This run uses the ASAP7 PDK with modified .lib files. The gates' delay, capacitance and power values were changed, so the results differ from those of the original ASAP7. The other PDK files (.lef, .gds, wire RC) are unchanged.

<file path="config.mk">
export PLATFORM = asap7
export DESIGN_NAME = i2c_master_csr
export DESIGN_NICKNAME = d
export VERILOG_FILES = /design/src/rtl/i2c_master_pkg.sv /design/src/rtl/i2c_w1c_flags.sv /design/src/rtl/i2c_master_csr.sv
export SDC_FILE = /design/constraint.sdc
export NUM_CORES = 1
export LEC_CHECK = 0
export BUFFER_PORTS_ARGS = -buffer_cell BUFx2_ASAP7_75t_R
export CAP_MARGIN = 20
export CORE_UTILIZATION = 30
export CORNER = TC
export DETAILED_ROUTE_END_ITERATION = 10
export GPL_TIMING_DRIVEN = 1
export HOLD_SLACK_MARGIN = 15.0
export MAX_ROUTING_LAYER = M5
export PLACE_DENSITY = 0.51
export SLEW_MARGIN = 15
export SYNTH_ARGS = -nofsm -noshare
export SYNTH_HDL_FRONTEND = slang
export SYNTH_HIERARCHICAL = 1
export SYNTH_MINIMUM_KEEP_SIZE = 0
export SYNTH_SLANG_ARGS = --single-unit
export TC_NLDM_LIB_FILES = /design/modified/asap7sc7p5t_AO_RVT_TT_nldm_211120.lib /design/modified/asap7sc7p5t_INVBUF_RVT_TT_nldm_220122.lib /design/modified/asap7sc7p5t_OA_RVT_TT_nldm_211120.lib /design/modified/asap7sc7p5t_SIMPLE_RVT_TT_nldm_211120.lib /design/modified/asap7sc7p5t_SEQ_RVT_TT_nldm_220123.lib
</file>
<file path="constraint.sdc">
# times in ps, capacitances in fF
create_clock -name clk_i -period 350 [get_ports clk_i]
set_input_delay 0 -clock clk_i [delete_from_list [all_inputs] [get_ports clk_i]]
set_output_delay 0 -clock clk_i [all_outputs]
set_load 2 [all_outputs]
</file>
<file path="src/rtl/i2c_master_pkg.sv">
// Shared constants for the I2C master register map.
// Holds the register indices, CR1/CR2/SR1 bit positions, the version word,
// the number of control registers and the base address of the status bank.
package i2c_master_pkg;

  // Control register indices (word addresses)
  localparam int I2C_CR1_CR   = 0;
  localparam int I2C_CR2_CR   = 1;
  localparam int I2C_OAR1_CR  = 2;
  localparam int I2C_OAR2_CR  = 3;
  localparam int I2C_DR_CR    = 4;
  localparam int I2C_SR1_CR   = 5;
  localparam int I2C_SR2_CR   = 6;
  localparam int I2C_CCR_CR   = 7;
  localparam int I2C_TRISE_CR = 8;
  localparam int I2C_CR_CNT   = 9;

  // Read-only status bank starts right after the control registers
  localparam int I2C_SR_BASE  = I2C_CR_CNT;

  localparam logic [15:0] I2C_VER = 16'h0001;

  // CR1 bit positions
  localparam int I2C_CR1_PE        = 0;
  localparam int I2C_CR1_SMBUS     = 1;
  localparam int I2C_CR1_ENGC      = 6;
  localparam int I2C_CR1_NOSTRETCH = 7;
  localparam int I2C_CR1_START     = 8;
  localparam int I2C_CR1_STOP      = 9;
  localparam int I2C_CR1_ACK       = 10;
  localparam int I2C_CR1_POS       = 11;
  localparam int I2C_CR1_SWRST_EN  = 15;

  // CR2 bit positions
  localparam int I2C_CR2_FREQ_LSB  = 0;
  localparam int I2C_CR2_FREQ_W    = 6;
  localparam int I2C_CR2_ITERREN   = 8;
  localparam int I2C_CR2_ITEVTEN   = 9;
  localparam int I2C_CR2_ITBUFEN   = 10;

  // SR1 flag positions
  localparam int I2C_SR1_SB        = 0;
  localparam int I2C_SR1_ADDR      = 1;
  localparam int I2C_SR1_BTF       = 2;
  localparam int I2C_SR1_RXNE      = 6;
  localparam int I2C_SR1_TXE       = 7;
  localparam int I2C_SR1_AF        = 10;

endpackage

</file>
<file path="src/rtl/i2c_w1c_flags.sv">
// Sticky event flags with write-1-to-clear.
// Ports:
//   clk_i, rst_n_i : clock, asynchronous active-low reset
//   set_i          : per-bit set pulses (win over a same-cycle clear)
//   clr_i          : per-bit clear requests
//   clr_all_i      : synchronous clear of every flag (overrides set)
//   flags_o        : current flag state
//   flags_d_o      : flag state that will be loaded on the next edge
module i2c_w1c_flags #(
  parameter int WIDTH = 16
) (
  input  logic             clk_i,
  input  logic             rst_n_i,
  input  logic [WIDTH-1:0] set_i,
  input  logic [WIDTH-1:0] clr_i,
  input  logic             clr_all_i,
  output logic [WIDTH-1:0] flags_o,
  output logic [WIDTH-1:0] flags_d_o
);

  logic [WIDTH-1:0] flags_q;
  logic [WIDTH-1:0] flags_d;

  always_comb begin
    flags_d = (flags_q & ~clr_i) | set_i;
    if (clr_all_i) flags_d = '0;
  end

  always_ff @(posedge clk_i or negedge rst_n_i) begin
    if (!rst_n_i) flags_q <= '0;
    else          flags_q <= flags_d;
  end

  assign flags_o   = flags_q;
  assign flags_d_o = flags_d;

endmodule

</file>
<file path="src/rtl/i2c_master_csr.sv">
// Control/status register block for the I2C master.
// Decodes a single-cycle memory-mapped bus into the control registers,
// produces START/STOP self-clearing bits, SR1 sticky W1C flags, DR push/pop
// strobes, the software reset pulse and the interrupt request, and serves
// the read-only version/status bank.
// Ports:
//   clk_i, rst_n_i        : clock, asynchronous active-low reset
//   csr_*                 : slave bus (1-cycle read latency, no wait states)
//   cr_o                  : flattened control registers, reg i at [i*DATA_W +: DATA_W]
//   sr_i                  : engine status for status-bank registers 1..SR_CNT-1
//   sr1_set_i             : event pulses setting SR1 flags
//   sr2_i                 : live engine status, read at the SR2 address
//   tx_data_o, tx_valid_o : byte written to DR and its push strobe
//   rx_data_i, rx_pop_o   : receive byte and pop strobe on DR reads
//   swrst_o               : one-cycle software reset pulse
//   irq_o                 : interrupt request (any SR1 flag while PE set)
module i2c_master_csr
  import i2c_master_pkg::*;
#(
  parameter int                DATA_W = 16,
  parameter int                ADDR_W = 4,
  parameter int                CR_CNT = I2C_CR_CNT,
  parameter int                SR_CNT = 2,
  parameter logic [DATA_W-1:0] VER    = DATA_W'(I2C_VER)
) (
  input  logic                       clk_i,
  input  logic                       rst_n_i,
  input  logic [ADDR_W-1:0]          csr_address_i,
  input  logic                       csr_write_i,
  input  logic [DATA_W-1:0]          csr_writedata_i,
  input  logic [DATA_W/8-1:0]        csr_byteenable_i,
  input  logic                       csr_read_i,
  output logic [DATA_W-1:0]          csr_readdata_o,
  output logic                       csr_readdatavalid_o,
  output logic [CR_CNT*DATA_W-1:0]   cr_o,
  input  logic [(SR_CNT-1)*DATA_W-1:0] sr_i,
  input  logic [DATA_W-1:0]          sr1_set_i,
  input  logic [DATA_W-1:0]          sr2_i,
  output logic [7:0]                 tx_data_o,
  output logic                       tx_valid_o,
  input  logic [7:0]                 rx_data_i,
  output logic                       rx_pop_o,
  output logic                       swrst_o,
  output logic                       irq_o
);

  localparam int BE_W = DATA_W / 8;
  localparam logic [DATA_W-1:0] CR1_SELFCLR =
    (DATA_W'(1) << I2C_CR1_START) | (DATA_W'(1) << I2C_CR1_STOP);

  function automatic logic [DATA_W-1:0] lane_mask(input logic [BE_W-1:0] be);
    logic [DATA_W-1:0] m;
    m = '0;
    for (int i = 0; i < BE_W; i++) m[i*8 +: 8] = {8{be[i]}};
    return m;
  endfunction

  // DR, SR1 and SR2 have no generic storage behind them
  function automatic logic is_storage_cr(input int idx);
    return !(idx == I2C_DR_CR || idx == I2C_SR1_CR || idx == I2C_SR2_CR);
  endfunction

  // Bus decode
  logic [DATA_W-1:0] wmask;
  logic [DATA_W-1:0] wbits;
  logic              cr1_wr;
  logic              sr1_wr;
  logic              dr_wr;
  logic              dr_rd;
  logic              swrst_req;

  assign wmask     = lane_mask(csr_byteenable_i);
  assign wbits     = csr_writedata_i & wmask;
  assign cr1_wr    = csr_write_i && (csr_address_i == ADDR_W'(I2C_CR1_CR));
  assign sr1_wr    = csr_write_i && (csr_address_i == ADDR_W'(I2C_SR1_CR));
  assign dr_wr     = csr_write_i && (csr_address_i == ADDR_W'(I2C_DR_CR)) && csr_byteenable_i[0];
  assign dr_rd     = csr_read_i  && (csr_address_i == ADDR_W'(I2C_DR_CR));
  assign swrst_req = cr1_wr && wbits[I2C_CR1_SWRST_EN];

  // SR1 sticky flags
  logic [DATA_W-1:0] sr1_q;
  logic [DATA_W-1:0] sr1_d;

  i2c_w1c_flags #(
    .WIDTH (DATA_W)
  ) u_sr1 (
    .clk_i     (clk_i),
    .rst_n_i   (rst_n_i),
    .set_i     (sr1_set_i),
    .clr_i     (sr1_wr ? wbits : '0),
    .clr_all_i (swrst_req),
    .flags_o   (sr1_q),
    .flags_d_o (sr1_d)
  );

  // Generic control registers
  logic [DATA_W-1:0] cr_q [CR_CNT];
  logic [DATA_W-1:0] cr_d [CR_CNT];

  always_comb begin
    for (int i = 0; i < CR_CNT; i++) begin
      cr_d[i] = cr_q[i];
      // START/STOP live for exactly one cycle after being written
      if (i == I2C_CR1_CR) cr_d[i] = cr_d[i] & ~CR1_SELFCLR;
      if (csr_write_i && (csr_address_i == ADDR_W'(i)))
        cr_d[i] = (cr_d[i] & ~wmask) | wbits;
      if (i == I2C_CR1_CR) cr_d[i][I2C_CR1_SWRST_EN] = 1'b0;
      if (!is_storage_cr(i) || swrst_req) cr_d[i] = '0;
    end
  end

  // Outward view of the register map: SR1 comes from the flag block,
  // DR and SR2 read as zero on cr_o since they carry no stored state.
  logic [DATA_W-1:0] cr_view [CR_CNT];

  always_comb begin
    for (int i = 0; i < CR_CNT; i++)
      cr_view[i] = (i == I2C_SR1_CR) ? sr1_q : cr_q[i];
  end

  for (genvar g = 0; g < CR_CNT; g++) begin : g_cr_o
    assign cr_o[g*DATA_W +: DATA_W] = cr_view[g];
  end

  // Status bank: slot 0 is the version word, the rest come from sr_i
  logic [DATA_W-1:0] sr_bank [SR_CNT];

  assign sr_bank[0] = VER;
  for (genvar k = 1; k < SR_CNT; k++) begin : g_sr_bank
    assign sr_bank[k] = sr_i[(k-1)*DATA_W +: DATA_W];
  end

  // Read mux; unmapped addresses fall through to zero
  logic [DATA_W-1:0] rdata_d;

  always_comb begin
    rdata_d = '0;
    for (int i = 0; i < CR_CNT; i++)
      if (csr_address_i == ADDR_W'(i)) rdata_d = cr_view[i];
    if (csr_address_i == ADDR_W'(I2C_DR_CR))  rdata_d = DATA_W'(rx_data_i);
    if (csr_address_i == ADDR_W'(I2C_SR2_CR)) rdata_d = sr2_i;
    for (int k = 0; k < SR_CNT; k++)
      if (csr_address_i == ADDR_W'(CR_CNT + k)) rdata_d = sr_bank[k];
  end

  // Registered outputs
  logic [DATA_W-1:0] rdata_q;
  logic              rvalid_q;
  logic              rx_pop_q;
  logic              tx_valid_q;
  logic [7:0]        tx_data_q;
  logic              swrst_q;
  logic              irq_q;

  always_ff @(posedge clk_i or negedge rst_n_i) begin
    if (!rst_n_i) begin
      for (int i = 0; i < CR_CNT; i++) cr_q[i] <= '0;
      rdata_q    <= '0;
      rvalid_q   <= 1'b0;
      rx_pop_q   <= 1'b0;
      tx_valid_q <= 1'b0;
      tx_data_q  <= '0;
      swrst_q    <= 1'b0;
      irq_q      <= 1'b0;
    end else begin
      for (int i = 0; i < CR_CNT; i++) cr_q[i] <= cr_d[i];
      if (csr_read_i) rdata_q <= rdata_d;
      rvalid_q   <= csr_read_i;
      rx_pop_q   <= dr_rd;
      tx_valid_q <= dr_wr;
      if (dr_wr) tx_data_q <= csr_writedata_i[7:0];
      swrst_q    <= swrst_req;
      // Built from next-state values so irq_o tracks SR1/PE with no extra lag
      irq_q      <= (|sr1_d) & cr_d[I2C_CR1_CR][I2C_CR1_PE];
    end
  end

  assign csr_readdata_o      = rdata_q;
  assign csr_readdatavalid_o = rvalid_q;
  assign rx_pop_o            = rx_pop_q;
  assign tx_valid_o          = tx_valid_q;
  assign tx_data_o           = tx_data_q;
  assign swrst_o             = swrst_q;
  assign irq_o               = irq_q;

endmodule

</file>
<file path="asap7_excerpts/config.mk">
# Excerpt of asap7/config.mk
# The design's config.mk overrides what is set with ?=.
export DONT_USE_CELLS          = *x1p*_ASAP7* *xp*_ASAP7*
export DONT_USE_CELLS          += SDF* ICG*
export PLACE_DENSITY ?= 0.60
export MIN_ROUTING_LAYER       ?= M2
export MIN_CLK_ROUTING_LAYER   ?= M4
export MAX_ROUTING_LAYER       ?= M7
</file>
<file path="asap7_excerpts/tech.lef">
# Excerpt of asap7/lef/asap7_tech_1x_201209.lef
LAYER M2
  TYPE ROUTING ;
  DIRECTION HORIZONTAL ;
  WIDTH 0.018 ;
  PITCH 0.045 0.036 ;
END M2
LAYER M3
  TYPE ROUTING ;
  DIRECTION VERTICAL ;
  PITCH 0.036 ;
  WIDTH 0.018 ;
END M3
LAYER M4
  TYPE ROUTING ;
  DIRECTION HORIZONTAL ;
  PITCH 0.048 ;
  WIDTH 0.024 ;
END M4
LAYER M5
  TYPE ROUTING ;
  DIRECTION VERTICAL ;
  PITCH 0.048 ;
  WIDTH 0.024 ;
END M5
LAYER M6
  TYPE ROUTING ;
  DIRECTION HORIZONTAL ;
  PITCH 0.064 ;
  WIDTH 0.032 ;
END M6
LAYER M7
  TYPE ROUTING ;
  DIRECTION VERTICAL ;
  PITCH 0.064 ;
  WIDTH 0.032 ;
  TYPE ROUTING ;
  DIRECTION VERTICAL ;
END M7
# Excerpt of asap7/lef/asap7sc7p5t_28_R_1x_220121a.lef
SITE asap7sc7p5t
  CLASS CORE ;
  SIZE 0.054 BY 0.270 ;
END asap7sc7p5t
</file>
<file path="asap7_excerpts/setRC.tcl">
# Excerpt of asap7/setRC.tcl
# Resistance in kohm and capacitance in fF, per um of wire. Final timing uses extracted values instead.
set_layer_rc -layer M2 -resistance 4.62311E-02 -capacitance 1.84542E-01
set_layer_rc -layer M3 -resistance 3.63251E-02 -capacitance 1.53955E-01
set_layer_rc -layer M4 -resistance 2.03083E-02 -capacitance 1.89434E-01
set_layer_rc -layer M5 -resistance 1.93005E-02 -capacitance 1.71593E-01
set_layer_rc -layer M6 -resistance 1.18619E-02 -capacitance 1.76146E-01
set_layer_rc -layer M7 -resistance 1.25311E-02 -capacitance 1.47030E-01
set_wire_rc -signal -resistance 3.23151E-02 -capacitance 1.73323E-01
set_wire_rc -clock -resistance 5.13971E-02 -capacitance 1.44549E-01
</file>
<file path="asap7_excerpts/modified/cells.lib">
/* Modified .lib (not the original ASAP7 values) */
/* Excerpt of the modified library that the flow read. It holds, for a selection of cell families,
   the type with the most total area after synthesis of run 1. Some cells of the worst setup path
   after layout of run 1 are included. Some of that path's arcs have their delay table, with only
   the index points near the path's slews and loads. Where several tables fit an arc's edges, the
   slowest sets its delay; tables that set no delay on this path are left out. Further tables are
   examples, with their first few index points only. Units and nominal conditions, the same in each
   file, are given once. Other cells, attributes and tables are omitted. */
/* /design/modified/asap7sc7p5t_AO_RVT_TT_nldm_211120.lib (modified) */
library (asap7sc7p5t_AO_RVT_TT_nldm_211120) {
  delay_model : table_lookup;
  capacitive_load_unit (1,ff);
  leakage_power_unit : "1pW";
  time_unit : "1ps";
  voltage_unit : "1V";
  input_threshold_pct_fall : 50;
  input_threshold_pct_rise : 50;
  nom_voltage : 0.7;
  output_threshold_pct_fall : 50;
  output_threshold_pct_rise : 50;
  slew_lower_threshold_pct_fall : 10;
  slew_lower_threshold_pct_rise : 10;
  slew_upper_threshold_pct_fall : 90;
  slew_upper_threshold_pct_rise : 90;
  lu_table_template (delay_template_7x7_x1) {
    variable_1 : input_net_transition;
    variable_2 : total_output_net_capacitance;
  }
  power_lut_template (power_template_7x7_x1) {
    variable_1 : input_transition_time;
    variable_2 : total_output_net_capacitance;
  }
  cell (AO21x1_ASAP7_75t_R) {
    area : 0.08748;
    leakage_power () {
      value : 148.026;
    }
    pin (Y) {
      direction : output;
      function : "(A1 * A2) + (B)";
      internal_power () {
        related_pin : "B";
        when : "(!A1 * !A2)";
        rise_power (power_template_7x7_x1) {
          index_1 ("5, 10, 20");
          index_2 ("0.72, 1.44");
          values ( \
            "0.176876, 0.18397", \
            "0.169596, 0.17629", \
            "0.162463, 0.168104" \
          );
        }
      }
    }
    pin (A1) {
      direction : input;
      capacitance : 0.561585;
    }
    pin (A2) {
      direction : input;
      capacitance : 0.57572;
    }
    pin (B) {
      direction : input;
      capacitance : 0.576444;
    }
  }
  cell (AOI211x1_ASAP7_75t_R) {
    area : 0.17496;
    pin (Y) {
      direction : output;
      function : "(!A1 * !B * !C) + (!A2 * !B * !C)";
      timing () {
        related_pin : "B";
        timing_sense : negative_unate;
        timing_type : combinational;
        when : "(!A1 * A2 * !C)";
        cell_fall (delay_template_7x7_x1) {
          index_1 ("10, 20, 40");
          index_2 ("0.72, 1.44");
          values ( \
            "7.46129, 9.2886", \
            "9.79298, 11.8872", \
            "13.1288, 15.9757" \
          );
        }
      }
    }
    pin (A1) {
      direction : input;
      capacitance : 0.829566;
    }
    pin (A2) {
      direction : input;
      capacitance : 0.914109;
    }
    pin (B) {
      direction : input;
      capacitance : 0.889479;
    }
    pin (C) {
      direction : input;
      capacitance : 0.973832;
    }
  }
  cell (AOI22x1_ASAP7_75t_R) {
    area : 0.1458;
    pin (Y) {
      direction : output;
      function : "(!A1 * !B1) + (!A1 * !B2) + (!A2 * !B1) + (!A2 * !B2)";
      timing () {
        related_pin : "B2";
        timing_sense : negative_unate;
        timing_type : combinational;
        when : "(!A1 * A2 * B1)";
        cell_rise (delay_template_7x7_x1) {
          index_1 ("10, 20, 40");
          index_2 ("0.72, 1.44, 2.88");
          values ( \
            "10.0478, 12.2405, 16.5289", \
            "11.9078, 14.1587, 18.4738", \
            "14.6568, 17.3216, 22.2392" \
          );
        }
      }
    }
    pin (A1) {
      direction : input;
      capacitance : 1.08196;
    }
    pin (A2) {
      direction : input;
      capacitance : 1.21752;
    }
    pin (B1) {
      direction : input;
      capacitance : 0.98723;
    }
    pin (B2) {
      direction : input;
      capacitance : 1.13256;
    }
  }
}
/* /design/modified/asap7sc7p5t_INVBUF_RVT_TT_nldm_220122.lib (modified) */
library (asap7sc7p5t_INVBUF_RVT_TT_nldm_211120) {
  lu_table_template (delay_template_7x7_x1) {
    variable_1 : input_net_transition;
    variable_2 : total_output_net_capacitance;
  }
  cell (BUFx2_ASAP7_75t_R) {
    area : 0.0729;
    leakage_power () {
      value : 141.883;
    }
    pin (Y) {
      direction : output;
      function : "A";
      timing () {
        related_pin : "A";
        timing_sense : positive_unate;
        timing_type : combinational;
        cell_fall (delay_template_7x7_x1) {
          index_1 ("5, 10, 20, 40");
          index_2 ("1.44, 2.88, 5.76");
          values ( \
            "25.1178, 29.2641, 36.4215", \
            "27.4098, 31.5856, 38.7438", \
            "32.4146, 36.474, 43.5411", \
            "41.169, 45.4534, 52.6398" \
          );
        }
      }
    }
    pin (A) {
      direction : input;
      capacitance : 0.667849;
    }
  }
  cell (BUFx3_ASAP7_75t_R) {
    area : 0.08748;
    pin (Y) {
      direction : output;
      function : "A";
      timing () {
        related_pin : "A";
        timing_sense : positive_unate;
        timing_type : combinational;
        cell_rise (delay_template_7x7_x1) {
          index_1 ("10, 20, 40");
          index_2 ("5.76, 11.52, 23.04");
          values ( \
            "32.2616, 42.985, 63.8766", \
            "36.667, 47.2752, 68.1745", \
            "43.9681, 54.7101, 75.587" \
          );
        }
      }
    }
    pin (A) {
      direction : input;
      capacitance : 0.786987;
    }
  }
  cell (INVx1_ASAP7_75t_R) {
    area : 0.04374;
    leakage_power () {
      value : 50.6472;
    }
    pin (Y) {
      direction : output;
      function : "!A";
      timing () {
        related_pin : "A";
        timing_sense : negative_unate;
        timing_type : combinational;
        cell_rise (delay_template_7x7_x1) {
          index_1 ("5, 10, 20, 40");
          index_2 ("1.44, 2.88, 5.76");
          values ( \
            "10.3333, 16.3543, 28.3244", \
            "12.1967, 18.1785, 30.1749", \
            "16.032, 22.2228, 34.0804", \
            "21.7335, 29.6479, 41.96" \
          );
        }
      }
    }
    pin (A) {
      direction : input;
      capacitance : 0.787309;
    }
  }
}
/* /design/modified/asap7sc7p5t_OA_RVT_TT_nldm_211120.lib (modified) */
library (asap7sc7p5t_OA_RVT_TT_nldm_211120) {
  lu_table_template (delay_template_7x7_x1) {
    variable_1 : input_net_transition;
    variable_2 : total_output_net_capacitance;
  }
  power_lut_template (power_template_7x7_x1) {
    variable_1 : input_transition_time;
    variable_2 : total_output_net_capacitance;
  }
  cell (OA211x2_ASAP7_75t_R) {
    area : 0.11664;
    leakage_power () {
      value : 131.51;
    }
    pin (Y) {
      direction : output;
      function : "(A1 * B * C) + (A2 * B * C)";
      timing () {
        related_pin : "A1";
        timing_sense : positive_unate;
        timing_type : combinational;
        cell_rise (delay_template_7x7_x1) {
          index_1 ("5, 10, 20");
          index_2 ("1.44, 2.88");
          values ( \
            "19.7974, 22.948", \
            "20.8577, 24.0124", \
            "23.1869, 26.3301" \
          );
        }
      }
      internal_power () {
        related_pin : "C";
        when : "(!A1 * A2 * B)";
        rise_power (power_template_7x7_x1) {
          index_1 ("5, 10");
          index_2 ("1.44, 2.88, 5.76");
          values ( \
            "0.313816, 0.324124, 0.337294", \
            "0.310529, 0.321069, 0.335144" \
          );
        }
      }
    }
    pin (A1) {
      direction : input;
      capacitance : 0.639401;
    }
    pin (A2) {
      direction : input;
      capacitance : 0.677149;
    }
    pin (B) {
      direction : input;
      capacitance : 0.515894;
    }
    pin (C) {
      direction : input;
      capacitance : 0.529835;
    }
  }
}
/* /design/modified/asap7sc7p5t_SIMPLE_RVT_TT_nldm_211120.lib (modified) */
library (asap7sc7p5t_SIMPLE_RVT_TT_nldm_211120) {
  lu_table_template (delay_template_7x7_x1) {
    variable_1 : input_net_transition;
    variable_2 : total_output_net_capacitance;
  }
  cell (AND2x2_ASAP7_75t_R) {
    area : 0.08748;
    pin (Y) {
      direction : output;
      function : "(A * B)";
      timing () {
        related_pin : "B";
        timing_sense : positive_unate;
        timing_type : combinational;
        cell_rise (delay_template_7x7_x1) {
          index_1 ("20, 40");
          index_2 ("1.44, 2.88");
          values ( \
            "18.3085, 21.0284", \
            "22.1811, 24.9674" \
          );
        }
      }
    }
    pin (A) {
      direction : input;
      capacitance : 0.439827;
    }
    pin (B) {
      direction : input;
      capacitance : 0.478953;
    }
  }
  cell (AND3x1_ASAP7_75t_R) {
    area : 0.08748;
    leakage_power () {
      value : 76.5776;
    }
    pin (Y) {
      direction : output;
      function : "(A * B * C)";
      timing () {
        related_pin : "C";
        timing_sense : positive_unate;
        timing_type : combinational;
        cell_rise (delay_template_7x7_x1) {
          index_1 ("40, 80, 160");
          index_2 ("11.52, 23.04");
          values ( \
            "56.284, 90.8116", \
            "60.0569, 94.6071", \
            "65.2398, 99.9385" \
          );
        }
      }
    }
    pin (A) {
      direction : input;
      capacitance : 0.536677;
    }
    pin (B) {
      direction : input;
      capacitance : 0.503244;
    }
    pin (C) {
      direction : input;
      capacitance : 0.502584;
    }
  }
  cell (NAND2x1_ASAP7_75t_R) {
    area : 0.08748;
    leakage_power () {
      value : 118.606;
    }
    pin (Y) {
      direction : output;
      function : "(!A) + (!B)";
      timing () {
        related_pin : "A";
        timing_sense : negative_unate;
        timing_type : combinational;
        cell_rise (delay_template_7x7_x1) {
          index_1 ("5, 10, 20");
          index_2 ("0.72, 1.44");
          values ( \
            "7.26397, 9.33891", \
            "8.46475, 10.6078", \
            "11.0255, 13.1281" \
          );
        }
      }
    }
    pin (A) {
      direction : input;
      capacitance : 1.03969;
    }
    pin (B) {
      direction : input;
      capacitance : 1.03985;
    }
  }
  cell (NOR2x1_ASAP7_75t_R) {
    area : 0.08748;
    leakage_power () {
      value : 100.937;
    }
    pin (Y) {
      direction : output;
      function : "(!A * !B)";
      timing () {
        related_pin : "A";
        timing_sense : negative_unate;
        timing_type : combinational;
        cell_rise (delay_template_7x7_x1) {
          index_1 ("5, 10");
          index_2 ("0.72, 1.44, 2.88");
          values ( \
            "8.83134, 11.501, 16.7604", \
            "10.2621, 12.9529, 18.2395" \
          );
        }
      }
    }
    pin (A) {
      direction : input;
      capacitance : 0.941278;
    }
    pin (B) {
      direction : input;
      capacitance : 0.956149;
    }
  }
  cell (OR4x1_ASAP7_75t_R) {
    area : 0.10206;
    leakage_power () {
      value : 63.9554;
    }
    pin (Y) {
      direction : output;
      function : "(A) + (B) + (C) + (D)";
      timing () {
        related_pin : "A";
        timing_sense : positive_unate;
        timing_type : combinational;
        cell_rise (delay_template_7x7_x1) {
          index_1 ("5, 10, 20");
          index_2 ("0.72, 1.44");
          values ( \
            "18.0853, 22.1933", \
            "20.3565, 24.4451", \
            "24.2624, 28.3535" \
          );
        }
      }
    }
    pin (A) {
      direction : input;
      capacitance : 0.548481;
    }
    pin (B) {
      direction : input;
      capacitance : 0.507707;
    }
    pin (C) {
      direction : input;
      capacitance : 0.503955;
    }
    pin (D) {
      direction : input;
      capacitance : 0.521853;
    }
  }
  cell (TIEHIx1_ASAP7_75t_R) {
    area : 0.04374;
    leakage_power () {
      value : 0.832991;
    }
    pin (H) {
      direction : output;
      function : "1";
    }
  }
}
/* /design/modified/asap7sc7p5t_SEQ_RVT_TT_nldm_220123.lib (modified) */
library (asap7sc7p5t_SEQ_RVT_TT_nldm_220123) {
  lu_table_template (delay_template_7x7) {
    variable_1 : input_net_transition;
    variable_2 : total_output_net_capacitance;
  }
  power_lut_template (passive_power_template_7x1) {
    variable_1 : input_transition_time;
  }
  cell (DFFASRHQNx1_ASAP7_75t_R) {
    area : 0.37908;
    leakage_power () {
      value : 196.217;
    }
    pin (QN) {
      direction : output;
      function : "IQN";
      timing () {
        related_pin : "CLK";
        timing_sense : non_unate;
        timing_type : rising_edge;
        cell_rise (delay_template_7x7) {
          index_1 ("5, 10, 20");
          index_2 ("0.72, 1.44, 2.88");
          values ( \
            "43.5931, 48.0017, 55.2514", \
            "45.0591, 49.4663, 56.7208", \
            "47.9112, 52.3331, 59.5798" \
          );
        }
      }
    }
    pin (CLK) {
      direction : input;
      capacitance : 0.546221;
      internal_power () {
        when : "(!D * !RESETN * !SETN * !QN)";
        rise_power (passive_power_template_7x1) {
          index_1 ("5, 10");
          values ( \
            "0.323087, 0.319571" \
          );
        }
      }
    }
    pin (D) {
      direction : input;
      capacitance : 0.662781;
    }
    pin (RESETN) {
      direction : input;
      capacitance : 0.872952;
    }
    pin (SETN) {
      direction : input;
      capacitance : 1.27375;
    }
    ff (IQN,IQNN) {
      clear : "!SETN";
      clocked_on : "CLK";
      next_state : "!D";
      preset : "!RESETN";
    }
  }
}
</file>
# results with the modified .lib
==> Yosys cells after proc, flatten, opt, wreduce, memory -nomap -nowiden <==
Cells that the tools add are included.
{ "op_classes": {"add_sub_neg": 0, "n_mul": 0, "n_div": 0, "n_lt_le_gt_ge": 0, "eq_ne": 10, "n_shift": 0, "muxes": 25, "bitwise": 18, "n_reduce_logical": 19} }
{ "op_table": {"columns": ["operator", "n"], "rows": [
  ["16-bit 2-to-1 mux", 22],
  ["16-bit AND", 7],
  ["16-bit OR", 6],
  ["15-bit 2-to-1 mux", 3],
  ["16-bit NOT", 2],
  ["4-bit by 3-bit == test with 1-bit output, second input constant", 4],
  ["16-bit OR reduction", 1],
  ["15-bit AND", 1],
  ["15-bit OR", 1],
  ["4-bit == test, second input constant", 3],
  ["2-bit nonzero test", 6],
  ["1-bit logical AND", 11],
  ["4-bit by 2-bit == test with 1-bit output, second input constant", 2],
  ["4-bit by 1-bit == test with 1-bit output, second input constant", 1],
  ["4-bit zero test", 1],
  ["1-bit AND", 1]
]} }
{ "word_totals": {"reg_bits": 140, "latch_bits": 0, "ram_bits": 0, "romBits": 0, "in_bits": 82, "output_inout_bits": 173, "elab_cells": 87, "mem_count": 0} }

==> Logic depth before layout (Yosys ltp) <==
Gate-level depths: netlist of run 1.
{ "logic_depth": {"ltp_word": 12, "ltp_mapped": 12, "ltp_nobuf": 9} }

==> Cells and area by module <==
The synthesis of run 1 kept the hierarchy.
{ "by_module_without_submodules": {"columns": ["mod", "n_inst", "cells_each", "area_each_um2", "seq_area_each_um2"], "rows": [
  ["i2c_master_csr", 1, 747, 102.424, 47.006],
  ["i2c_w1c_flags", 1, 67, 10.191, 6.065]
]} }

==> Worst setup path before layout of run 1 <==
OpenSTA, ideal clock, no wires.
{ "synth_timing": {"path_type": "input port to flip-flop", "start": "in csr_address_i[1]", "end": "reg irq_q, in the netlist irq_o", "setup_time_ps": 6.7, "arrival_time_ps": 349.8, "required_ps": 343.3, "setup_slack_ps": -6.5, "path_stages": 12, "path_buffers": 3, "cell_sequence": "BUFx6f INVx3 AND2x2 AND2x4 BUFx3 BUFx2 AND3x1 NOR2x1 OA21x2 OR4x1 OR5x1 OA21x2"} }
{ "synth_between": {"elab_chain_len": 9, "word_cells_on_any_way": 14, "classes_between": "eq/ne: 1; mux: 4; bitwise: 4; reduce/logical: 5"} }
{ "synth_lines": {"columns": ["item", "line_no", "rtl"], "rows": [
  ["from (decl)", "i2c_master_csr.sv:28", "input logic [ADDR_W-1:0] csr_address_i,"],
  ["4-bit by 3-bit == test with 1-bit output", "i2c_master_csr.sv:75", "assign sr1_wr = csr_write_i && (csr_address_i == ADDR_W'(I2C_SR1_CR));"],
  ["1-bit logical AND", null, null],
  ["16-bit 2-to-1 mux", "i2c_master_csr.sv:90", ".clr_i (sr1_wr ? wbits : '0),"],
  ["16-bit NOT", "i2c_w1c_flags.sv:25", "flags_d = (flags_q & ~clr_i) | set_i;"],
  ["16-bit AND", "i2c_w1c_flags.sv:25", null],
  ["16-bit OR", "i2c_w1c_flags.sv:25", null],
  ["16-bit 2-to-1 mux (*)", "i2c_w1c_flags.sv:26", "if (clr_all_i) flags_d = '0;"],
  ["named net sr1_d[13]", "i2c_master_csr.sv:82", "logic [DATA_W-1:0] sr1_d;"],
  ["16-bit OR reduction (*)", "i2c_master_csr.sv:174", "irq_q <= (|sr1_d) & cr_d[I2C_CR1_CR][I2C_CR1_PE];"],
  ["1-bit AND (*)", "i2c_master_csr.sv:174", null],
  ["to (signal assigned)", "i2c_master_csr.sv:174", null],
  ["to (decl)", "i2c_master_csr.sv:153", "logic irq_q;"]
]} }
The timed path passes the listed nets; every way through them passes the cells marked *. The select of a mux whose other input is x is not followed.
A chain may end at the register's enable or synchronous reset.

==> Worst setup path after layout of run 1 <==
{ "layout_timing": {"start": "in csr_address_i[3]", "end": "reg rdata_q[1], in the netlist csr_readdata_o[1]"} }
{ "layout_between": {"elab_chain_len": 12, "word_cells_on_any_way": 22, "classes_between": "eq/ne: 10; mux: 11; reduce/logical: 1"} }
{ "layout_lines": {"columns": ["item", "line_no", "rtl"], "rows": [
  ["4-bit zero test", "i2c_master_csr.sv:139", "if (csr_address_i == ADDR_W'(i)) rdata_d = cr_view[i];"],
  ["15-bit 2-to-1 mux", "i2c_master_csr.sv:139", null],
  ["16-bit 2-to-1 mux (6 in series)", "i2c_master_csr.sv:139", null],
  ["16-bit 2-to-1 mux", "i2c_master_csr.sv:140", "if (csr_address_i == ADDR_W'(I2C_DR_CR)) rdata_d = DATA_W'(rx_data_i);"],
  ["16-bit 2-to-1 mux", "i2c_master_csr.sv:141", "if (csr_address_i == ADDR_W'(I2C_SR2_CR)) rdata_d = sr2_i;"],
  ["16-bit 2-to-1 mux", "i2c_master_csr.sv:143", "if (csr_address_i == ADDR_W'(CR_CNT + k)) rdata_d = sr_bank[k];"],
  ["16-bit 2-to-1 mux (*)", "i2c_master_csr.sv:143", null],
  ["to (signal assigned)", "i2c_master_csr.sv:167", "if (csr_read_i) rdata_q <= rdata_d;"],
  ["to (decl)", "i2c_master_csr.sv:147", "logic [DATA_W-1:0] rdata_q;"]
]} }
Every way passes the cells marked *; elsewhere a longest branch is shown, timed or not.

==> The excerpt's cells in the synthesized netlist of run 1 <==
{ "synth_cells_by_type": {"columns": ["cell_type", "n", "total_area_um2"], "rows": [
  ["DFFASRHQNx1", 140, 53.071],
  ["AO21x1", 107, 9.360],
  ["OA211x2", 79, 9.215],
  ["INVx1", 154, 6.736],
  ["BUFx2", 59, 4.301],
  ["AND3x1", 32, 2.799],
  ["NOR2x1", 27, 2.362],
  ["NAND2x1", 22, 1.925],
  ["AOI22x1", 10, 1.458],
  ["OR4x1", 11, 1.123],
  ["AND2x2", 12, 1.050],
  ["BUFx3", 12, 1.050],
  ["AOI211x1", 1, 0.175],
  ["TIEHIx1", 2, 0.087],
  ["other types (29)", 146, 17.904],
  ["all cells", 814, 112.616]
]} }

==> Worst setup path after layout of run 1, arc by arc <==
Extracted parasitics: loads include the wires, and delays are computed at the effective capacitance, not at the whole load.
{ "layout_path_start": {"path_type": "input port to flip-flop", "port_arrival_ps": 0.0} }
{ "layout_path_arcs": {"columns": ["cell_type", "arc", "edge_in_out", "input_wire_delay_ps", "input_transition_ps", "fanout", "load_cap_fF", "cell_delay_ps"], "rows": [
  ["BUFx2", "A -> Y", "fall -> fall", 0.0, 0.1, 1, 0.77, 21.0],
  ["BUFx2", "A -> Y", "fall -> fall", 0.1, 10.0, 4, 4.14, 34.3],
  ["BUFx2", "A -> Y", "fall -> fall", 0.5, 26.5, 5, 4.20, 42.3],
  ["BUFx2", "A -> Y", "fall -> fall", 0.6, 27.1, 2, 1.64, 36.1],
  ["INVx1", "A -> Y", "fall -> rise", 0.2, 14.6, 3, 1.83, 15.6],
  ["AND2x2", "B -> Y", "rise -> rise", 0.0, 21.0, 2, 1.92, 19.3],
  ["BUFx3", "A -> Y", "rise -> rise", 0.1, 10.9, 11, 9.01, 38.0],
  ["AND3x1", "C -> Y", "rise -> rise", 1.5, 43.5, 26, 21.51, 83.6],
  ["AO32x1", "B1 -> Y", "rise -> rise", 3.7, 156.5, 1, 1.11, 39.8],
  ["BUFx2", "A -> Y", "rise -> rise", 0.2, 15.9, 1, 1.10, 27.3],
  ["AOI211x1", "B -> Y", "rise -> fall", 0.1, 12.5, 1, 0.73, 8.1],
  ["BUFx2", "A -> Y", "fall -> fall", 0.1, 33.2, 1, 1.17, 37.4],
  ["AOI22x1", "B2 -> Y", "fall -> rise", 0.1, 12.8, 1, 0.92, 11.1],
  ["BUFx2", "A -> Y", "rise -> rise", 0.1, 29.6, 1, 0.75, 31.5]
]} }
{ "layout_capture": {"arrival_time_ps": 452.6, "required_ps": 456.2, "setup_slack_ps": 3.5} }

# results with the modified .lib
==> results.txt, run 1 <==
layout cell share with drive strength beyond 1 - 51.3%
total grt overflow - 0
prevailing post-synth register cell - DFFASRHQNx1
critical path class - input pin to register
Syn Inst Count - 814
die area - 457 sq um
number of DRC markers in iteration 0 - 371
DRT M2 WL - 1680 um
Leakage - 120 nW
final worst-path cycle share - 99.0%
r2r startpoint - cr_o[22]$_DFFE_PN0P_
Min-Delay Path Depth - 9
Skew-Pair Late Insertion Delay - 134 ps
outcome - completed
Final Hold Viols - 0
M4 wire length - 454 um
Overall Global Routing Usage - 14.5%
Cell Area, Synth - 113 sq um
Setup Skew - 7.99 ps
nets - 1617
RSZ-0062 raised after global routing - no
total of max-cap violations - 0
vias - 11.5k
fill cell count - 2094
Seq/Total Area, Yosys - 47.1%
Area growth syn-to-layout - 49.3%
clock-pin slew on the worst setup and hold paths - 24 ps
Die Span Y - 21.4 um
clk sinks - 140
most frequent cells in the layout - BUFx2 (590), INVx1 (154), DFFASRHQNx1 (140), TIEHIx1 (140), AO21x1 (107)
IO Count - 255
Synth Warn # - 33
row count - 71
CTS Buf Count - 17
commonest non-fill, non-tap cell in the layout - BUFx2
global-route wire length before repair - 6130 um
Required @ worst endpoint - 456 ps
WL M3 - 2040 um
fin util - 45.4%
syn_area_per_cell - 0.138 sq um
hold_sp - sr_i[4]
Worst-Margin Slew - 262 ps
vias in the first global route - 9774
Final min period - 346 ps
Worst EP arrival - 453 ps
startpoint types - input pin
post-route ant nets - 0
dominant cells by area after synthesis - DFFASRHQNx1 (47%), AO21x1 (8.3%), OA211x2 (8.2%)
number of synthesized register bits - 140
DIE WIDTH - 21.4 um
WL final - 4330 um
Core Area - 371 sq um
maximum clock path buffer count - 2
CTS tree - built
Setup Total Neg Slack - 0 ps
router iterations before antenna repair - 4
largest net degree at the start of global routing - 77
Hold Path Sink - csr_readdata_o[4]$_DFFE_PN0P_
H-tree Lvls - 4
RD Place Congestion - 0.672
Final setup viols - 0
FF-to-FF path depth - 9
pwr/cell area - 12400 nW/um^2
nature of the critical path endpoint - register
clk root buf - BUFx4
vias per inst - 6.81
post-synth top area share - 47.1%
Peak VDD IR - 3.57 mV
Starting Density - 30.4%
reg2reg end - csr_readdata_o[6]$_DFFE_PN0P_
number of port buffers - 221
DR WL/cell - 2.56 um
Yosys top cell by area - DFFASRHQNx1
Worst Hold Class - input pin to register
max_slew headroom - 18.1%
Netlist cell types - 43
r2r setup slk - 47 ps
DRC viols - 0
f_max - 2.89 GHz
Antenna Cells - 0
fin. max-slew vios - 0
Detail Placement HPWL - 3040 um
ys async rst share - 100%
crit path max fanout - 26
-- layer usage --
metal	vias up	share of wire (%)	global-route usage [%]
M2	6394	39	27.4
M3	864	47	21.4
M6	0	0	-
M4	180	10	2.80
M1	4076	-	-
M5	0	3.7	2.94
M7	-	0	-
-- repair_timing --
action	in CTS	in global routing
setup buffers	0	2
hold buffers	264	106
hold endpoints to repair	280	34
setup endpoints to repair	0	1
-- registers in the layout (all words and copies together), names as in the netlist --
| name | cells |
|---|---|
| cr_o | 95 |
| csr_readdata_o | 16 |
| u_sr1/flags_o | 16 |
| tx_data_o | 8 |
| csr_readdatavalid_o | 1 |
| irq_o | 1 |
| rx_pop_o | 1 |
| swrst_o | 1 |
| tx_valid_o | 1 |
-- worst max-delay path: stages --
cell and delay (ps):
BUFx2 21, BUFx2 34, BUFx2 42, BUFx2 36
INVx1 16, AND2x2 19, BUFx3 38, AND3x1 84
AO32x1 40, BUFx2 27, AOI211x1 8, BUFx2 37
AOI22x1 11, BUFx2 32
-- cell type report --
class / instances / area [sq um] / share of cell area (%)
clock inverter: 9 / 0.729 / 0.434
inverter: 157 / 6.97 / 4.14
tap: 142 / 4.14 / 2.46
clock buffer: 23 / 4.90 / 2.91
multi-input combinational: 431 / 45.2 / 26.9
tie: 173 / 7.57 / 4.50
sequential: 140 / 53.1 / 31.6
timing repair buffer: 615 / 45.6 / 27.1
-- per-stage QoR --
stage	setup WS [ps]	instance area [sq um]	hold slack (ps)	instances	power, mW
finish	3.52	168	18.6	1690	2.08
global route	3.28	168	15.2	1690	2.14
CTS	4.34	160	-62.8	1582	2.06
detailed placement	25.6	135	30.8	1286	1.37
global placement	25.9	135	31.0	1286	1.37
floorplan	0.298	120	-18.0	984	1.16
-- synthesized netlist by cell type (2+ instances only) --
| cell | n |
|---|---|
| AO21x1 | 107 |
| OR3x1 | 8 |
| NAND2x1 | 22 |
| OAI22x1 | 4 |
| OA21x2 | 28 |
| NAND2x2 | 3 |
| BUFx3 | 12 |
| OR4x1 | 11 |
| AO33x2 | 3 |
| NOR2x1 | 27 |
| AOI21x1 | 3 |
| INVx1 | 154 |
| BUFx2 | 59 |
| AND2x4 | 2 |
| NOR2x2 | 2 |
| AO32x1 | 27 |
| BUFx4f | 2 |
| OR2x2 | 5 |
| OR5x1 | 2 |
| INVx3 | 2 |
| AO221x1 | 14 |
| TIEHIx1 | 2 |
| AND4x1 | 6 |
| OA222x2 | 5 |
| AOI22x1 | 10 |
| BUFx6f | 8 |
| OA211x2 | 79 |
| AO22x1 | 10 |
| AND3x1 | 32 |
| AND2x2 | 12 |
| DFFASRHQNx1 | 140 |
| BUFx12f | 2 |
-- kinds of logic (layout without fill, tap and decap cells) --
kind of cell	Yosys count	count (layout)	share of synthesized area [%]
AOI/OAI and AO/OA	295	295	28.8
buffers and inverters	240	804	12.6
DFF	140	140	47.1
and+or+nand+nor	136	136	11.3
other	3	173	0.117
-- where the power goes --
part	internal [mW]	total (mW)	switching, mW	leakage [nW]
clock	0.377	0.620	0.243	8.49
sequential	0.622	0.672	0.0506	16.6
combinational	0.468	0.792	0.324	95.1
total	1.47	2.08	0.617	120
-- worst max-delay path by stage --
stage	cells past startpoint	startpoint	slack, ps	end
2_1_floorplan	12	csr_address_i[1]	0.3	irq_o$_DFF_PN0_
3_3_place_gp	10	csr_address_i[3]	26	irq_o$_DFF_PN0_
3_5_place_dp	10	csr_address_i[3]	26	irq_o$_DFF_PN0_
4_1_cts	16	csr_address_i[2]	4	irq_o$_DFF_PN0_
5_1_grt	14	csr_address_i[3]	3	csr_readdata_o[1]$_DFFE_PN0P_
6_report	14	csr_address_i[3]	4	csr_readdata_o[1]$_DFFE_PN0P_
No activity file was read; power rests on OpenSTA's default activity.
==> run 2: changes to the inputs <==
--- a/config.mk
+++ b/config.mk
@@ -5,6 +5,7 @@
 export SDC_FILE = /design/constraint.sdc
 export NUM_CORES = 1
 export LEC_CHECK = 0
+export ABC_AREA = 1
 export BUFFER_PORTS_ARGS = -buffer_cell BUFx2_ASAP7_75t_R
 export CAP_MARGIN = 20
 export CORE_UTILIZATION = 30
@@ -13,7 +14,7 @@
 export GPL_TIMING_DRIVEN = 1
 export HOLD_SLACK_MARGIN = 15.0
 export MAX_ROUTING_LAYER = M5
-export PLACE_DENSITY = 0.51
+export PLACE_DENSITY = 0.5
 export SLEW_MARGIN = 15
 export SYNTH_ARGS = -nofsm -noshare
 export SYNTH_HDL_FRONTEND = slang
# results with the modified .lib
==> results.txt, run 2 <==
Antenna Cells - 0
number of port buffers - 221
Cell Area, Synth - 125 sq um
Sequential Power Share - 33.1%
Core Area - 412 sq um
Required @ worst endpoint - 460 ps
area of the multi-input gates - 56.4 sq um
Worst Hold Class - input pin to register
Netlist cell types - 31
max FFs per register - 95
number of DRC markers in iteration 0 - 210
Setup Total Neg Slack - 0 ps
largest net degree at the start of global routing - 50
vias in the first global route - 10.4k
ys async rst share - 100%
row count - 75
Reg area - 53.1 sq um
Area growth syn-to-layout - 46.4%
RSZ-0062 raised after global routing - no
outcome - completed
switching part of the total - 32.1%
Clock power frac - 29.4%
hold_sp - csr_writedata_i[15]
Detail Placement HPWL - 3110 um
Starting Density - 30.3%
global-route wire length before repair - 6250 um
post-route ant nets - 0
nets - 1803
Setup WS post-layout - 14.3 ps
Final min period - 336 ps
Setup Skew - 8.06 ps
Seq/Total Area, Yosys - 42.5%
vias per inst - 6.26
crit path max fanout - 15
H-tree Lvls - 4
Leakage - 141 nW
DR WL/cell - 2.30 um
fill cell count - 2274
clock-pin slew on the worst setup and hold paths - 24 ps
dominant cells by area after synthesis - DFFASRHQNx1 (42%), NAND2x1 (7.9%), AO21x1 (6.9%)
Hold Path Sink - cr_o[9]$_DFF_PN0_
commonest non-fill, non-tap cell in the layout - BUFx2
Int Pwr - 1.22 mW
Yosys top cell by area - DFFASRHQNx1
prevailing post-synth register cell - DFFASRHQNx1
Adder-Cell Fraction of Synth Area - 0%
Die Span Y - 22.4 um
CTS Buf Count - 17
combinational power share - 37.6%
final worst-path cycle share - 95.9%
compound-gate portion of the synthesized area - 23.8%
clk sinks - 140
layout cell share with drive strength beyond 1 - 45.0%
Skew-Pair Late Insertion Delay - 136 ps
FF-to-FF path depth - 11
Syn Inst Count - 958
most frequent cells in the layout - BUFx2 (639), INVx1 (193), DFFASRHQNx1 (140), TIEHIx1 (140), NAND2x1 (113)
syn_area_per_cell - 0.130 sq um
Synth top cells by count - INVx1 (193), DFFASRHQNx1 (140), NAND2x1 (113)
CTS tree - built
Final Hold Viols - 0
Worst-Margin Slew - 147 ps
setup slack at placement - 67.5 ps
count leader, synth - INVx1
maximum clock path buffer count - 2
number of synthesized register bits - 140
Synth Warn # - 33
total of max-cap violations - 0
clk root buf - BUFx4
pwr/cell area - 9810 nW/um^2
RD Place Congestion - 0.624
reg2reg end - csr_readdata_o[4]$_DFFE_PN0P_
max_slew headroom - 54.0%
DIE WIDTH - 22.4 um
Worst EP arrival - 446 ps
fin. max-slew vios - 0
r2r startpoint - cr_o[116]$_DFFE_PN0P_
Min-Delay Path Depth - 8
total grt overflow - 0
router iterations before antenna repair - 4
nature of the critical path endpoint - register
WL final - 4340 um
critical path class - input pin to register
Peak VDD IR - 3.88 mV
IO Count - 255
f_max - 2.98 GHz
xor-xnor portion of the synthesized cell area - 0%
Overall Global Routing Usage - 13.4%
DRC viols - 0
post-synth top area share - 42.5%
simple-gate share of the synthesized area - 21.3%
switching pwr - 0.575 mW
vias - 11.8k
r2r setup slk - 55 ps
die area - 502 sq um
startpoint types - input pin
largest family of logic cells by synthesized area - compound AO/OA/AOI/OAI gates
Final setup viols - 0
==> run 2: changes by cell type in the layout (fill, tap and decap cells not counted), moves of 14 or more <==
cell | before | now
NAND2x1 | 22 | 113
OA211x2 | 79 | 0
BUFx2 | 590 | 639
INVx1 | 154 | 193
AOI21x1 | 3 | 41
AO22x1 | 10 | 46
AO22x2 | 0 | 30
AND2x2 | 12 | 37
AO32x1 | 27 | 5
AND3x1 | 32 | 49
OA21x2 | 28 | 12
AO221x1 | 14 | 0
==> run 2: layout make-up <==
type / count / share of cell area, %
Tie cell: 173 / 4.14
Clock inverter: 11 / 0.430
Tap cell: 150 / 2.39
Sequential cell: 140 / 29.0
Inverter: 195 / 4.68
Timing Repair Buffer: 653 / 26.4
Clock buffer: 21 / 2.11
Multi-Input combinational cell: 541 / 30.8
==> run 2: how the worst max path moves through the flow <==
stage,endpoint,cells after the start,start,slack (ps)
final,irq_o$_DFF_PN0_,16,csr_address_i[3],14
after global routing,csr_readdata_o[3]$_DFFE_PN0P_,18,csr_address_i[2],9
after CTS,irq_o$_DFF_PN0_,16,csr_address_i[3],17
after detailed placement,irq_o$_DFF_PN0_,13,csr_address_i[0],67
after global placement,irq_o$_DFF_PN0_,13,csr_address_i[0],70
after floorplan,irq_o$_DFF_PN0_,13,csr_address_i[0],107
==> run 2: cell families after synthesis <==
kind of cell    count (synthesis)
compound gates                262
flops                         140
simple gates                  279
buf+inv                       274
other cells                     3
==> run 2: power by group through the flow <==
stage	Combinational (mW)	Sequential [mW]	Clock [mW]
2_1_floorplan	0.390	0.603	0
3_3_place_gp	0.561	0.607	0
3_5_place_dp	0.563	0.607	0
4_1_cts	0.647	0.593	0.533
5_1_grt	0.704	0.596	0.549
6_report	0.674	0.593	0.527
==> run 2: per-layer routing <==
layer | share of wire [%] | vias to the layer above | global-route usage [%] | wire (um)
M1 | - | 4418 | - | -
M2 | 41 | 6492 | 24.9 | 1790
M3 | 47 | 693 | 20.0 | 2050
M4 | 7.5 | 191 | 2.53 | 326
M5 | 3.8 | 0 | 2.92 | 166
M6 | 0 | 0 | - | 0
M7 | 0 | - | - | 0
==> run 2: per-stage QoR <==
step | cell area (sq um) | hold slack (ps) | utilization (%) | total power [mW] | std cells
2_1_floorplan | 132 | -18.0 | - | 0.994 | 1128
3_3_place_gp | 148 | 31.4 | 35.8 | 1.17 | 1433
3_5_place_dp | 148 | 31.6 | 35.8 | 1.17 | 1433
4_1_cts | 174 | -80.5 | 42.3 | 1.77 | 1765
5_1_grt | 183 | 19.1 | 44.4 | 1.85 | 1884
6_report | 183 | 22.7 | 44.4 | 1.79 | 1884
==> run 2: worst max-delay path: stages <==
cell,delay [ps]
BUFx2,22
BUFx2,28
BUFx2,27
BUFx2,33
NOR2x1,12
BUFx2,29
AND2x4,16
BUFx2,72
AND3x1,33
BUFx2,38
BUFx2,44
NAND2x1,8
BUFx2,26
AOI21x1,9
BUFx2,30
AND2x2,15
==> run 2: timing repair <==
item / in CTS / in global routing
hold endpoints to repair: 280 / 51
setup buffers: 0 / 0
setup endpoints to repair: 0 / 0
hold buffers: 300 / 119
